--- config.mk ---
export PLATFORM = ihp-sg13g2
export DESIGN_NAME = piso_shifter
export DESIGN_NICKNAME = d
export VERILOG_FILES = /design/src/rtl/piso_pkg.sv /design/src/rtl/piso_shifter.sv
export SDC_FILE = /design/constraint.sdc
export NUM_CORES = 1
export LEC_CHECK = 0
export ABC_CLOCK_PERIOD_IN_PS = 1400
export BUFFER_PORTS_ARGS = -buffer_cell sg13g2_buf_4
export CORE_AREA = 30 30 93 96
export CTS_CLUSTER_SIZE = 6
export DETAILED_ROUTE_END_ITERATION = 8
export DIE_AREA = 0 0 123 126
export PLACE_DENSITY = 0.65
export RECOVER_POWER = 25
export SLEW_MARGIN = 20
export SYNTH_ARGS = -nofsm -noshare
export SYNTH_HDL_FRONTEND = slang
export SYNTH_SLANG_ARGS = --single-unit
--- constraint.sdc ---
create_clock -name clk -period 1.4 [get_ports clk]
set_clock_uncertainty 0.05 [all_clocks]
set_input_delay 0.28 -clock clk [delete_from_list [all_inputs] [get_ports clk]]
set_output_delay 0.28 -clock clk [all_outputs]
set_load 0.05 [all_outputs]
--- src/rtl/piso_pkg.sv ---
// rtl/piso_pkg.sv - shared types and constants for the PISO shifter
//
// Purpose: state encoding, default frame width and counter-width helper
//          used by piso_shifter.
// Ports:   none (package).
package piso_pkg;

  typedef enum logic [1:0] {
    ST_IDLE   = 2'd0,
    ST_SHIFT  = 2'd1,
    ST_PARITY = 2'd2
  } state_t;

  localparam int DEFAULT_WIDTH = 8;

  // Counter must hold 0..WIDTH so a full frame never wraps.
  function automatic int cnt_width(input int width);
    return $clog2(width + 1);
  endfunction

endpackage

--- src/rtl/piso_shifter.sv ---
// rtl/piso_shifter.sv - parametrised parallel-in serial-out shifter
//
// Purpose: accepts a WIDTH-bit word over a valid/ready handshake and streams
//          it on so one bit per clock, LSB-first or MSB-first per word, with
//          gap-free back-to-back frames.
// Optional: PISO_PARITY_EN appends one even-parity bit after each frame.
// Ports:
//   clk        in   system clock, rising edge
//   rst        in   asynchronous active-high reset
//   load_valid in   load_data/msb_first valid
//   load_ready out  word can be accepted this cycle
//   load_data  in   WIDTH-bit word to serialise
//   msb_first  in   1 = bit WIDTH-1 first, 0 = bit 0 first
//   so         out  registered serial data
//   so_valid   out  so carries a frame bit
//   busy       out  frame in progress
//   done       out  high while the last bit of a frame is on so
import piso_pkg::*;

module piso_shifter #(
  parameter int   WIDTH      = DEFAULT_WIDTH,
  parameter logic IDLE_LEVEL = 1'b0
) (
  input  logic             clk,
  input  logic             rst,
  input  logic             load_valid,
  output logic             load_ready,
  input  logic [WIDTH-1:0] load_data,
  input  logic             msb_first,
  output logic             so,
  output logic             so_valid,
  output logic             busy,
  output logic             done
);

  localparam int            CW       = cnt_width(WIDTH);
  localparam logic [CW-1:0] LAST_CNT = CW'(WIDTH - 1);
`ifndef PISO_PARITY_EN
  localparam logic [CW-1:0] PENULT_CNT = CW'(WIDTH - 2);
`endif

  state_t           r_state, w_state_nxt;
  logic [WIDTH-1:0] r_shift, w_shift_nxt, w_shifted;
  logic [CW-1:0]    r_cnt, w_cnt_nxt;
  logic             r_msb, w_msb_nxt;
  logic             r_so, w_so_nxt;
  logic             r_done, w_done_nxt;
  logic             w_accept;
  logic             w_last;
`ifdef PISO_PARITY_EN
  logic             r_par, w_par_nxt;
`endif

  assign w_last = (r_state == ST_SHIFT) && (r_cnt == LAST_CNT);

  // The back-to-back window is the final bit of a frame; with parity that
  // final bit is the parity cycle, not the last data bit.
`ifdef PISO_PARITY_EN
  assign load_ready = (r_state == ST_IDLE) || (r_state == ST_PARITY);
`else
  assign load_ready = (r_state == ST_IDLE) || w_last;
`endif

  assign w_accept = load_valid && load_ready;

  // Shift toward the output end; vacated bit is zero-filled.
  assign w_shifted = r_msb ? {r_shift[WIDTH-2:0], 1'b0}
                           : {1'b0, r_shift[WIDTH-1:1]};

  always_comb begin
    w_state_nxt = r_state;
    w_shift_nxt = r_shift;
    w_cnt_nxt   = r_cnt;
    w_msb_nxt   = r_msb;
    w_so_nxt    = r_so;
    w_done_nxt  = 1'b0;
`ifdef PISO_PARITY_EN
    w_par_nxt   = r_par;
`endif
    if (w_accept) begin
      w_state_nxt = ST_SHIFT;
      w_shift_nxt = load_data;
      w_msb_nxt   = msb_first;
      w_cnt_nxt   = '0;
      w_so_nxt    = msb_first ? load_data[WIDTH-1] : load_data[0];
`ifdef PISO_PARITY_EN
      w_par_nxt   = ^load_data;
`endif
    end else begin
      case (r_state)
        ST_SHIFT: begin
          if (w_last) begin
`ifdef PISO_PARITY_EN
            w_state_nxt = ST_PARITY;
            w_so_nxt    = r_par;
            w_done_nxt  = 1'b1;
`else
            w_state_nxt = ST_IDLE;
            w_so_nxt    = IDLE_LEVEL;
            w_cnt_nxt   = '0;
`endif
          end else begin
            w_shift_nxt = w_shifted;
            w_so_nxt    = r_msb ? w_shifted[WIDTH-1] : w_shifted[0];
            w_cnt_nxt   = r_cnt + 1'b1;
`ifndef PISO_PARITY_EN
            // done is registered: raise it as the last bit goes onto so.
            w_done_nxt  = (r_cnt == PENULT_CNT);
`endif
          end
        end
`ifdef PISO_PARITY_EN
        ST_PARITY: begin
          w_state_nxt = ST_IDLE;
          w_so_nxt    = IDLE_LEVEL;
          w_cnt_nxt   = '0;
        end
`endif
        default: ;
      endcase
    end
  end

  always_ff @(posedge clk or posedge rst) begin
    if (rst) begin
      r_state <= ST_IDLE;
      r_shift <= '0;
      r_cnt   <= '0;
      r_msb   <= 1'b0;
      r_so    <= IDLE_LEVEL;
      r_done  <= 1'b0;
`ifdef PISO_PARITY_EN
      r_par   <= 1'b0;
`endif
    end else begin
      r_state <= w_state_nxt;
      r_shift <= w_shift_nxt;
      r_cnt   <= w_cnt_nxt;
      r_msb   <= w_msb_nxt;
      r_so    <= w_so_nxt;
      r_done  <= w_done_nxt;
`ifdef PISO_PARITY_EN
      r_par   <= w_par_nxt;
`endif
    end
  end

  assign so       = r_so;
  assign so_valid = (r_state != ST_IDLE);
  assign busy     = (r_state != ST_IDLE);
  assign done     = r_done;

endmodule

==> results of run 1 <==
## cell families (layout without fill, tap and decap cells)
family | Yosys count | after routing | synth area share
and+or+nand+nor | 29 | 29 | 0.167
muxes | 9 | 9 | 0.110
buffers and inverters | 9 | 35 | 0.0415
DFF | 16 | 16 | 0.527
AOI/OAI and AO/OA | 25 | 25 | 0.155
## worst max-delay path by stage
stage	startpoint	to	slack [ps]
detailed placement	r_cnt[0]	load_ready	210
floorplan	r_state[0]	load_ready	390
CTS	r_cnt[0]	load_ready	20
global route	r_cnt[1]	load_ready	120
finish	r_cnt[0]	load_ready	200
global placement	r_cnt[0]	load_ready	290
## state kept, by name (all words and copies together), names as in the netlist
register / cells
so: 1
r_msb: 1
r_state: 1
r_cnt: 4
r_shift: 8
done: 1
## layout by cell type (no fill, tap or decap), types with 4 or more instances in the layout
master    instances
a21oi_1          14
and2_1            6
buf_1             9
buf_2             6
buf_4            15
dfrbpq_1         16
inv_1             4
mux2_1            9
nand2_1          10
o21ai_1          10
## layer usage
layer / wire length [um] / GRT usage / part of all wire / up-vias
Metal1: - / - / - / 366
Metal2: 1460 / 0.0636 / 0.50 / 320
Metal3: 1370 / 0.0459 / 0.48 / 17
Metal4: 60 / 0 / 0.021 / 0
Metal5: 0 / 0 / 0 / -
## area by class of cell
cell class / count / area share
Clock buffer: 5 / 0.0252
Sequential cell: 16 / 0.435
Timing Repair Buffer: 26 / 0.170
Inverter: 4 / 0.0121
Multi-Input combinational cell: 63 / 0.357
## timing repair
action / 4_1_cts / 5_1_grt
hold endpoints to repair: 0 / 0
setup buffers: 0 / 2
endpoints found under the setup margin: 0 / 1
## per-stage QoR
stage	power, W	hold slack, ps	instances	cell area (um2)
after CTS	0.00163	243	112	1780
after global placement	0.00146	230	107	1740
after global routing	0.00172	230	114	1800
final	0.00164	247	114	1800
after detailed placement	0.00147	235	107	1740
after floorplan	0.00130	208	88	1490
## power by group through the flow
stage / clock network [W] / logic [W] / registers (W)
6_report: 0.000167 / 0.000531 / 0.000937
3_3_place_gp: 0 / 0.000517 / 0.000940
2_1_floorplan: 0 / 0.000344 / 0.000957
4_1_cts: 0.000171 / 0.000525 / 0.000937
5_1_grt: 0.000183 / 0.000585 / 0.000953
3_5_place_dp: 0 / 0.000522 / 0.000946
## critical path: stages, from the launching register on
cell and delay [ps]:
dfrbpq_1 240, nand2_1 100, o21ai_1 100, buf_2 120
buf_4 130
==> reports/results.tsv, run 1 <==
metric	value	unit
cts_made_buffers	5	
yosys-top-cells-area	dfrbpq_1 (53%), mux2_1 (11%), a21oi_1 (8.5%), o21ai_1 (6.1%), nand2_1 (4.9%)	
preCtsSetupSlack	213	ps
synth_top_area_frac	0.527	
layout_worst_path_cycle_share	0.860	
worst_ir_drop_vdd	3820	uV
synth_area	1490	um2
route.vias.total	703	
cts_hold_buf	0	
slew_headroom	0.904	
regArea	784	um2
start_util	0.371	
postLayoutCoreUtil	0.449	
overflow	0	
fp.dieArea	15500	um2
sw_frac_of_total	0.291	
wl	2.89	mm
tns	0	ps
fmax	830	MHz
regToRegSetupSlack	360	ps
drtAntennaViolNets	0	
grt_pass1_vias	703	
die_w	123	um
clockRootBuffer	buf_2	
diodes	0	
route.detailed.drc	0	
place.gp.congestion	0.487	
syn_avg_cell_area	16.9	um2
drt-initial-drc-count	54	
cap_violations	0	
num_rows	17	
rsz0062_at_grt	no	
num-fill-cells	259	
outcome	complete, no violations	
drv_fanout	0	
antenna_found_initial	0	
syn_to_final_growth	21.0	%
synthCells	88	
tap_cells	0	
ys_seq_area_frac	0.527	
drive_gt1_frac	0.184	
leakage	144	nW
min_period	1200	ps
wl_per_cell	25.3	um
p_comb_frac	0.325	
whs_path_depth	2	
synth_top_cell_by_area	dfrbpq_1	
power.density	909	nW/um2
grt_pass1_wl	4.49	mm
place_hpwl	2.31	mm
ys_ff_latch	16	
yosysWarningCount	1	
grt_use_total	0.0269	
synth_cell_types	16	
core	4010	um2
synthFlopType	dfrbpq_1	
p_switching	0.000476	W
worstPathArrival	870	ps
htreeDepth	2	
first_pass_iters	4	
io_pins	17	
power_frac_seq	0.573	
worst_setup_path_end_kind	primary output	
cts_tree	built	
finalHoldViolCount	0	
internal_power	0.00116	W
drv_slew	0	
path_clk_slew	50	ps
r2r-start	r_cnt[0]	
setup_slack	195	ps
grt_max_degree	9	
syn_nets	100	
r2r_cells	6	
clkPwrFrac	0.102	
crit_type	reg2out	
worstPathRequired	1070	ps
crit_fanout	6	
cts_resized	0	
vias_per_cell	6.17	
hold_path.startpoint	r_cnt[3]	
portBuffers	16	
die_h	126	um
tightest_slew	239	ps
cts_sinks	16	
cts_buffer_depth	2	
multi_input_area	642	um2
r2r_end	r_msb	
hold_path.class	reg2reg	
crit_path_start_kind	flop	
finalSetupViolations	0	
worst_hold_path.endpoint	r_cnt[3]	
synth_most_common_cell	dfrbpq_1	
insertion_delay	180	ps
nets	128	
synth_commonest_cells	dfrbpq_1 (16), a21oi_1 (14), nand2_1 (10), o21ai_1 (10), mux2_1 (9)	
Note: power is estimated with default switching activity, not from simulation.
==> run 2: changes to the inputs <==
- CTS_BUF_LIST: not set -> sg13g2_buf_8
==> reports/results.tsv, run 2 (synthesis results as in run 1) <==
metric	value	unit	change
worstPathArrival	830	ps	was 870 ps
cts_sinks	16		unchanged
place_hpwl	2.31	mm	unchanged
layout_commonest_cell	dfrbpq_1		unchanged
grt_pass1_vias	711		was 703
core	4010	um2	unchanged
portBuffers	16		unchanged
tns	0	ps	unchanged
grt_use_total	0.0280		was 0.0269
tap_cells	0		unchanged
wl_per_cell	26.0	um	was 25.3 um
worst_setup_path_end_kind	primary output		unchanged
cts_buffer_depth	2		unchanged
power.density	995	nW/um2	was 909 nW/um2
htreeDepth	2		unchanged
cap_violations	0		unchanged
place.gp.congestion	0.487		unchanged
worst_ir_drop_vdd	3230	uV	was 3820 uV
wl	2.97	mm	was 2.89 mm
leakage	143	nW	was 144 nW
cts_made_buffers	5		unchanged
route.detailed.drc	0		unchanged
largestRegisters	r_shift: 8 flops, r_cnt: 4 flops		unchanged
grt_pass1_wl	4.59	mm	was 4.49 mm
fp.dieArea	15500	um2	unchanged
cp_slowest_stage_delay	230	ps	was 240 ps
largest_reg_flops	8		unchanged
crit_chain	nand2_1, o21ai_1, buf_2, buf_4		unchanged
hold_path.class	reg2reg		unchanged
cts_tree	built		unchanged
num_rows	17		unchanged
routed-wl-metal4	36	um	was 60 um
die_w	123	um	unchanged
overflow	0		unchanged
crit_path_start_kind	flop		unchanged
first_pass_iters	4		unchanged
worstPathRequired	1070	ps	about the same
tightest_slew	256	ps	was 239 ps
layout_common_cells	dfrbpq_1 (16), buf_4 (15), a21oi_1 (14), nand2_1 (10), o21ai_1 (10)		unchanged
drv_fanout	0		unchanged
start_util	0.371		unchanged
vias_per_cell	6.07		was 6.17
layout_worst_path_cycle_share	0.825		was 0.860
diodes	0		unchanged
finalHoldViolCount	0		unchanged
clockRootBuffer	buf_8		was buf_2
drtAntennaViolNets	0		unchanged
antenna_found_initial	0		unchanged
regMostFlops	r_shift		unchanged
cts_resized	0		unchanged
fmax	866	MHz	was 830 MHz
io_pins	17		unchanged
path_delay_family	buffers and inverters		unchanged
routed.top_layer	Metal5		was Metal4
drv_slew	0		unchanged
drive_gt1_frac	0.184		unchanged
route.vias.total	692		was 703
crit_fanout	6		unchanged
die_h	126	um	unchanged
min_period	1160	ps	was 1200 ps
grt_max_degree	9		unchanged
slew_headroom	0.898		was 0.904
holdWs	244	ps	was 247 ps
syn_to_final_growth	25.9	%	was 21.0%
crit_type	reg2out		unchanged
outcome	complete, no violations		unchanged
insertion_delay	140	ps	was 180 ps
drt-metal2-wl	1.55	mm	was 1.46 mm
rsz0062_at_grt	no		unchanged
finalSetupViolations	0		unchanged
drt-initial-drc-count	54		unchanged
worst-path-buf-inv	2		unchanged
cp_slowest_cell	dfrbpq_1		unchanged
path_clk_slew	20	ps	was 50 ps
nets	128		unchanged
metal3_wirelength	1.37	mm	about the same
## run 2: cell types whose count changed in the layout (fill, tap and decap cells not counted)
cell | before | now
buf_2 | 6 | 1
buf_8 | 0 | 5
## run 2: worst min-delay path, cell delays in order, from the launching register on
cell and delay [ps]:
dfrbpq_1 180, inv_1 50, nor2_1 40
## run 2: metal layers
| layer | GRT usage | up-vias |
|---|---|---|
| Metal5 | 0 | - |
| Metal4 | 0 | 2 |
| Metal1 | - | 371 |
| Metal3 | 0.0491 | 7 |
| Metal2 | 0.0648 | 312 |
## run 2: final cells by class
| type | instances | area, um2 |
|---|---|---|
| clock buffer | 5 | 118 |
| fill | 249 | 2140 |
| inverter | 4 | 21.8 |
| multi-input combinational | 63 | 642 |
| sequential | 16 | 784 |
| timing repair buffer | 26 | 307 |
## run 2: power by group
part / internal [W] / switching, W
clock: 0.000262 / 0.000129
combinational: 0.000238 / 0.000292
sequential: 0.000855 / 0.0000866
## run 2: metrics by stage
stage	setup WS (ps)	total power (W)	area, um2	util	std cells
after floorplan	394	0.00130	1490	-	88
after global placement	289	0.00146	1740	0.433	107
after detailed placement	213	0.00147	1740	0.433	107
after CTS	69.3	0.00186	1860	0.463	112
after global routing	185	0.00195	1870	0.467	114
final	245	0.00186	1870	0.467	114
## run 2: worst paths after layout
kind	to	startpoint	slack [ps]	cells past startpoint
min	r_cnt[3]	r_cnt[3]	240	2
max reg2reg	r_shift[0]	r_cnt[1]	370	6
max in group asynchronous	r_shift[0]	rst	530	3
min reg2reg	r_cnt[3]	r_cnt[3]	240	2
max	load_ready	r_cnt[1]	240	4
min in group asynchronous	r_state[0]	rst	450	2
## run 2: repair_timing
item,in CTS,in global routing
hold endpoints to repair,0,0
hold buffers,0,0
setup buffers,0,2
setup endpoints to repair,0,1
==> run 3: changes to the inputs <==
- ABC_AREA: not set -> 1
- ABC_CLOCK_PERIOD_IN_PS: 1400 -> 1000
- CORE_AREA: 30 30 93 96 -> 30 30 94 97
- DIE_AREA: 0 0 123 126 -> 0 0 124 127
- PLACE_DENSITY: 0.65 -> 0.68
- clock period: 1.4 -> 1 ns (I/O delays scaled with it)
==> reports/results.tsv, run 3 <==
metric	value	unit	change
wl_per_cell	22.3	um	was 26.0 um
synth_top_cell_by_area	dfrbpq_1		unchanged
whs_path_depth	3		was 2
gr-usage-metal3	0.0481		was 0.0491
tightest_slew	179	ps	was 256 ps
clockRootBuffer	buf_8		unchanged
regToRegSetupSlack	100	ps	was 370 ps
worst_hold_path.endpoint	r_shift[5]		was r_cnt[3]
yosys-top-cells-area	dfrbpq_1 (50%), nand3_1 (10%), nand2_1 (8.8%), nand2b_1 (4.0%), inv_1 (3.8%)		was dfrbpq_1 (53%), mux2_1 (11%), a21oi_1 (8.5%), o21ai_1 (6.1%), nand2_1 (4.9%)
worstPathRequired	750	ps	was 1070 ps
synth_most_common_cell	nand2_1		was dfrbpq_1
wl	3.06	mm	was 2.97 mm
route.detailed.drc	0		unchanged
syn_to_final_growth	26.8	%	was 25.9%
layout_common_cells	nand2_1 (19), nand3_1 (18), dfrbpq_1 (15), buf_4 (14), inv_1 (11)		was dfrbpq_1 (16), buf_4 (15), a21oi_1 (14), nand2_1 (10), o21ai_1 (10)
rsz0062_at_grt	no		unchanged
drv_fanout	0		unchanged
hold_path.class	in2reg		was reg2reg
holdWs	200	ps	was 244 ps
top_usage_layer	Metal2		unchanged
htreeDepth	2		unchanged
die_w	124	um	was 123 um
path_clk_slew	20	ps	about the same
placed_area	1850	um2	was 1740 um2
tap_cells	0		unchanged
cts_hold_buf	0		unchanged
hold_path.startpoint	load_data[5]		was r_cnt[3]
regMostFlops	r_shift		unchanged
cp_slowest_cell	dfrbpq_1		unchanged
crit_type	reg2out		unchanged
layout_commonest_cell	nand2_1		was dfrbpq_1
yosysWarningCount	1		unchanged
finalSetupViolations	0		unchanged
cts_tree	built		unchanged
layout_worst_path_cycle_share	0.922		
route.vias.total	754		was 692
nets	151		was 128
cts_sinks	16		unchanged
ys_seq_area_frac	0.498		was 0.527
synthCells	108		was 88
vias_per_cell	5.50		was 6.07
grt_pass1_vias	743		was 711
crit_path_start_kind	flop		unchanged
finalHoldViolCount	0		unchanged
postLayoutCoreUtil	0.490		was 0.467
fmax	1080	MHz	
syn_avg_cell_area	14.6	um2	was 16.9 um2
leakage	138	nW	was 143 nW
power.density	1520	nW/um2	was 995 nW/um2
r2r-start	r_cnt[3]		was r_cnt[1]
cts_made_buffers	5		unchanged
syn_nets	120		was 100
grt_util_metal2	0.0645		was 0.0648
synthFlopType	dfrbpq_1		unchanged
r2r_cells	7		was 6
synth_area	1570	um2	was 1490 um2
outcome	complete, no violations		unchanged
cap_violations	0		unchanged
worst_ir_drop_vdd	9930	uV	was 3230 uV
drt-initial-drc-count	48		was 54
cp_slowest_stage_delay	210	ps	was 230 ps
portBuffers	16		unchanged
tns	0	ps	unchanged
diodes	0		unchanged
synth_top_area_frac	0.498		was 0.527
io_pins	17		unchanged
crit_fanout	4		was 6
worstPathArrival	670	ps	was 830 ps
num-fill-cells	265		was 249
post-route-cell-area	1990	um2	was 1870 um2
p_total	0.00303	W	was 0.00186 W
synth_cell_types	17		was 16
drv_slew	0		unchanged
slew_headroom	0.929		was 0.898
insertion_delay	140	ps	about the same
num_rows	17		unchanged
r2r_end	so		was r_shift[0]
grt_use_total	0.0277		was 0.0280
ys_ff_latch	16		unchanged
worst_setup_path_end_kind	primary output		unchanged
crit_chain	inv_1, nor2_1, nand2_1, nand2_2, buf_8		was nand2_1, o21ai_1, buf_2, buf_4
first_pass_iters	4		unchanged
fp.dieArea	15700	um2	was 15500 um2
place.gp.congestion	0.508		was 0.487
drive_gt1_frac	0.248		was 0.184
grt_max_degree	9		unchanged
synth_commonest_cells	nand2_1 (19), nand3_1 (18), dfrbpq_1 (16)		was dfrbpq_1 (16), a21oi_1 (14), nand2_1 (10), o21ai_1 (10), mux2_1 (9)
cts_buffer_depth	2		unchanged
start_util	0.386		was 0.371
largestRegisters	r_shift: 8 flops, r_cnt: 4 flops		unchanged
overflow	0		unchanged
gr-usage-metal4	0		unchanged
min_period	922	ps	
largest_reg_flops	8		unchanged
core	4070	um2	was 4010 um2
drtAntennaViolNets	0		unchanged
place_hpwl	2.45	mm	was 2.31 mm
die_h	127	um	was 126 um
antenna_found_initial	0		unchanged
grt_pass1_wl	4.59	mm	about the same
[run 3: worst max path at each step]
stage	depth (start not counted)	end	from
floorplan	4	r_msb	r_state[0]
global placement	5	load_ready	r_cnt[1]
detailed placement	7	r_shift[4]	r_cnt[1]
CTS	5	load_ready	r_cnt[1]
global route	5	load_ready	r_cnt[0]
finish	5	load_ready	r_cnt[2]
[run 3: cells by family after synthesis]
| kind of cell | after synthesis | synth area share |
|---|---|---|
| and+or+nand+nor | 62 | 0.336 |
| DFF | 16 | 0.498 |
| buffers and inverters | 16 | 0.0761 |
| AOI/OAI and AO/OA | 12 | 0.0692 |
| xor gates and xnor gates | 1 | 0.00923 |
| muxes | 1 | 0.0115 |
[run 3: repair_timing]
action,4_1_cts,5_1_grt
setup buffers,2,2
endpoints found under the setup margin,1,8
gates resized for setup,1,1
pin swaps,0,0
[run 3: final cells by class]
type                            instances  area [um2]  share of cell area
Inverter                               12        70.8              0.0355
Sequential cell                        16         786               0.394
Multi-Input combinational cell         76         670               0.336
Clock buffer                            5         118              0.0591
Timing Repair Buffer                   28         350               0.176
[run 3: worst max-delay path: cells and delay by family, from the launching register on]
| kind | cells | cell delay (ps) |
|---|---|---|
| simple gates | 3 | 190 |
| buf+inv | 2 | 140 |
| flops | 1 | 210 |
[run 3: power breakdown]
group	switching [W]	total (W)	internal, W
clock network	0.000165	0.000531	0.000367
registers	0.000128	0.00141	0.00128
logic	0.000608	0.00109	0.000483
total	0.000900	0.00303	0.00213
[run 3: per-layer routing]
layer	vias up	wire, um
Metal2	325	1680
Metal4	0	29
Metal5	-	0
Metal1	419	-
Metal3	10	1350
[run 3: per-stage QoR]
| step | instances | setup WS (ps) |
|---|---|---|
| after detailed placement | 128 | 78.0 |
| after CTS | 135 | 20.7 |
| after global routing | 137 | 9.84 |
| after global placement | 128 | 107 |
| final | 137 | 77.7 |
| after floorplan | 108 | 3.85 |
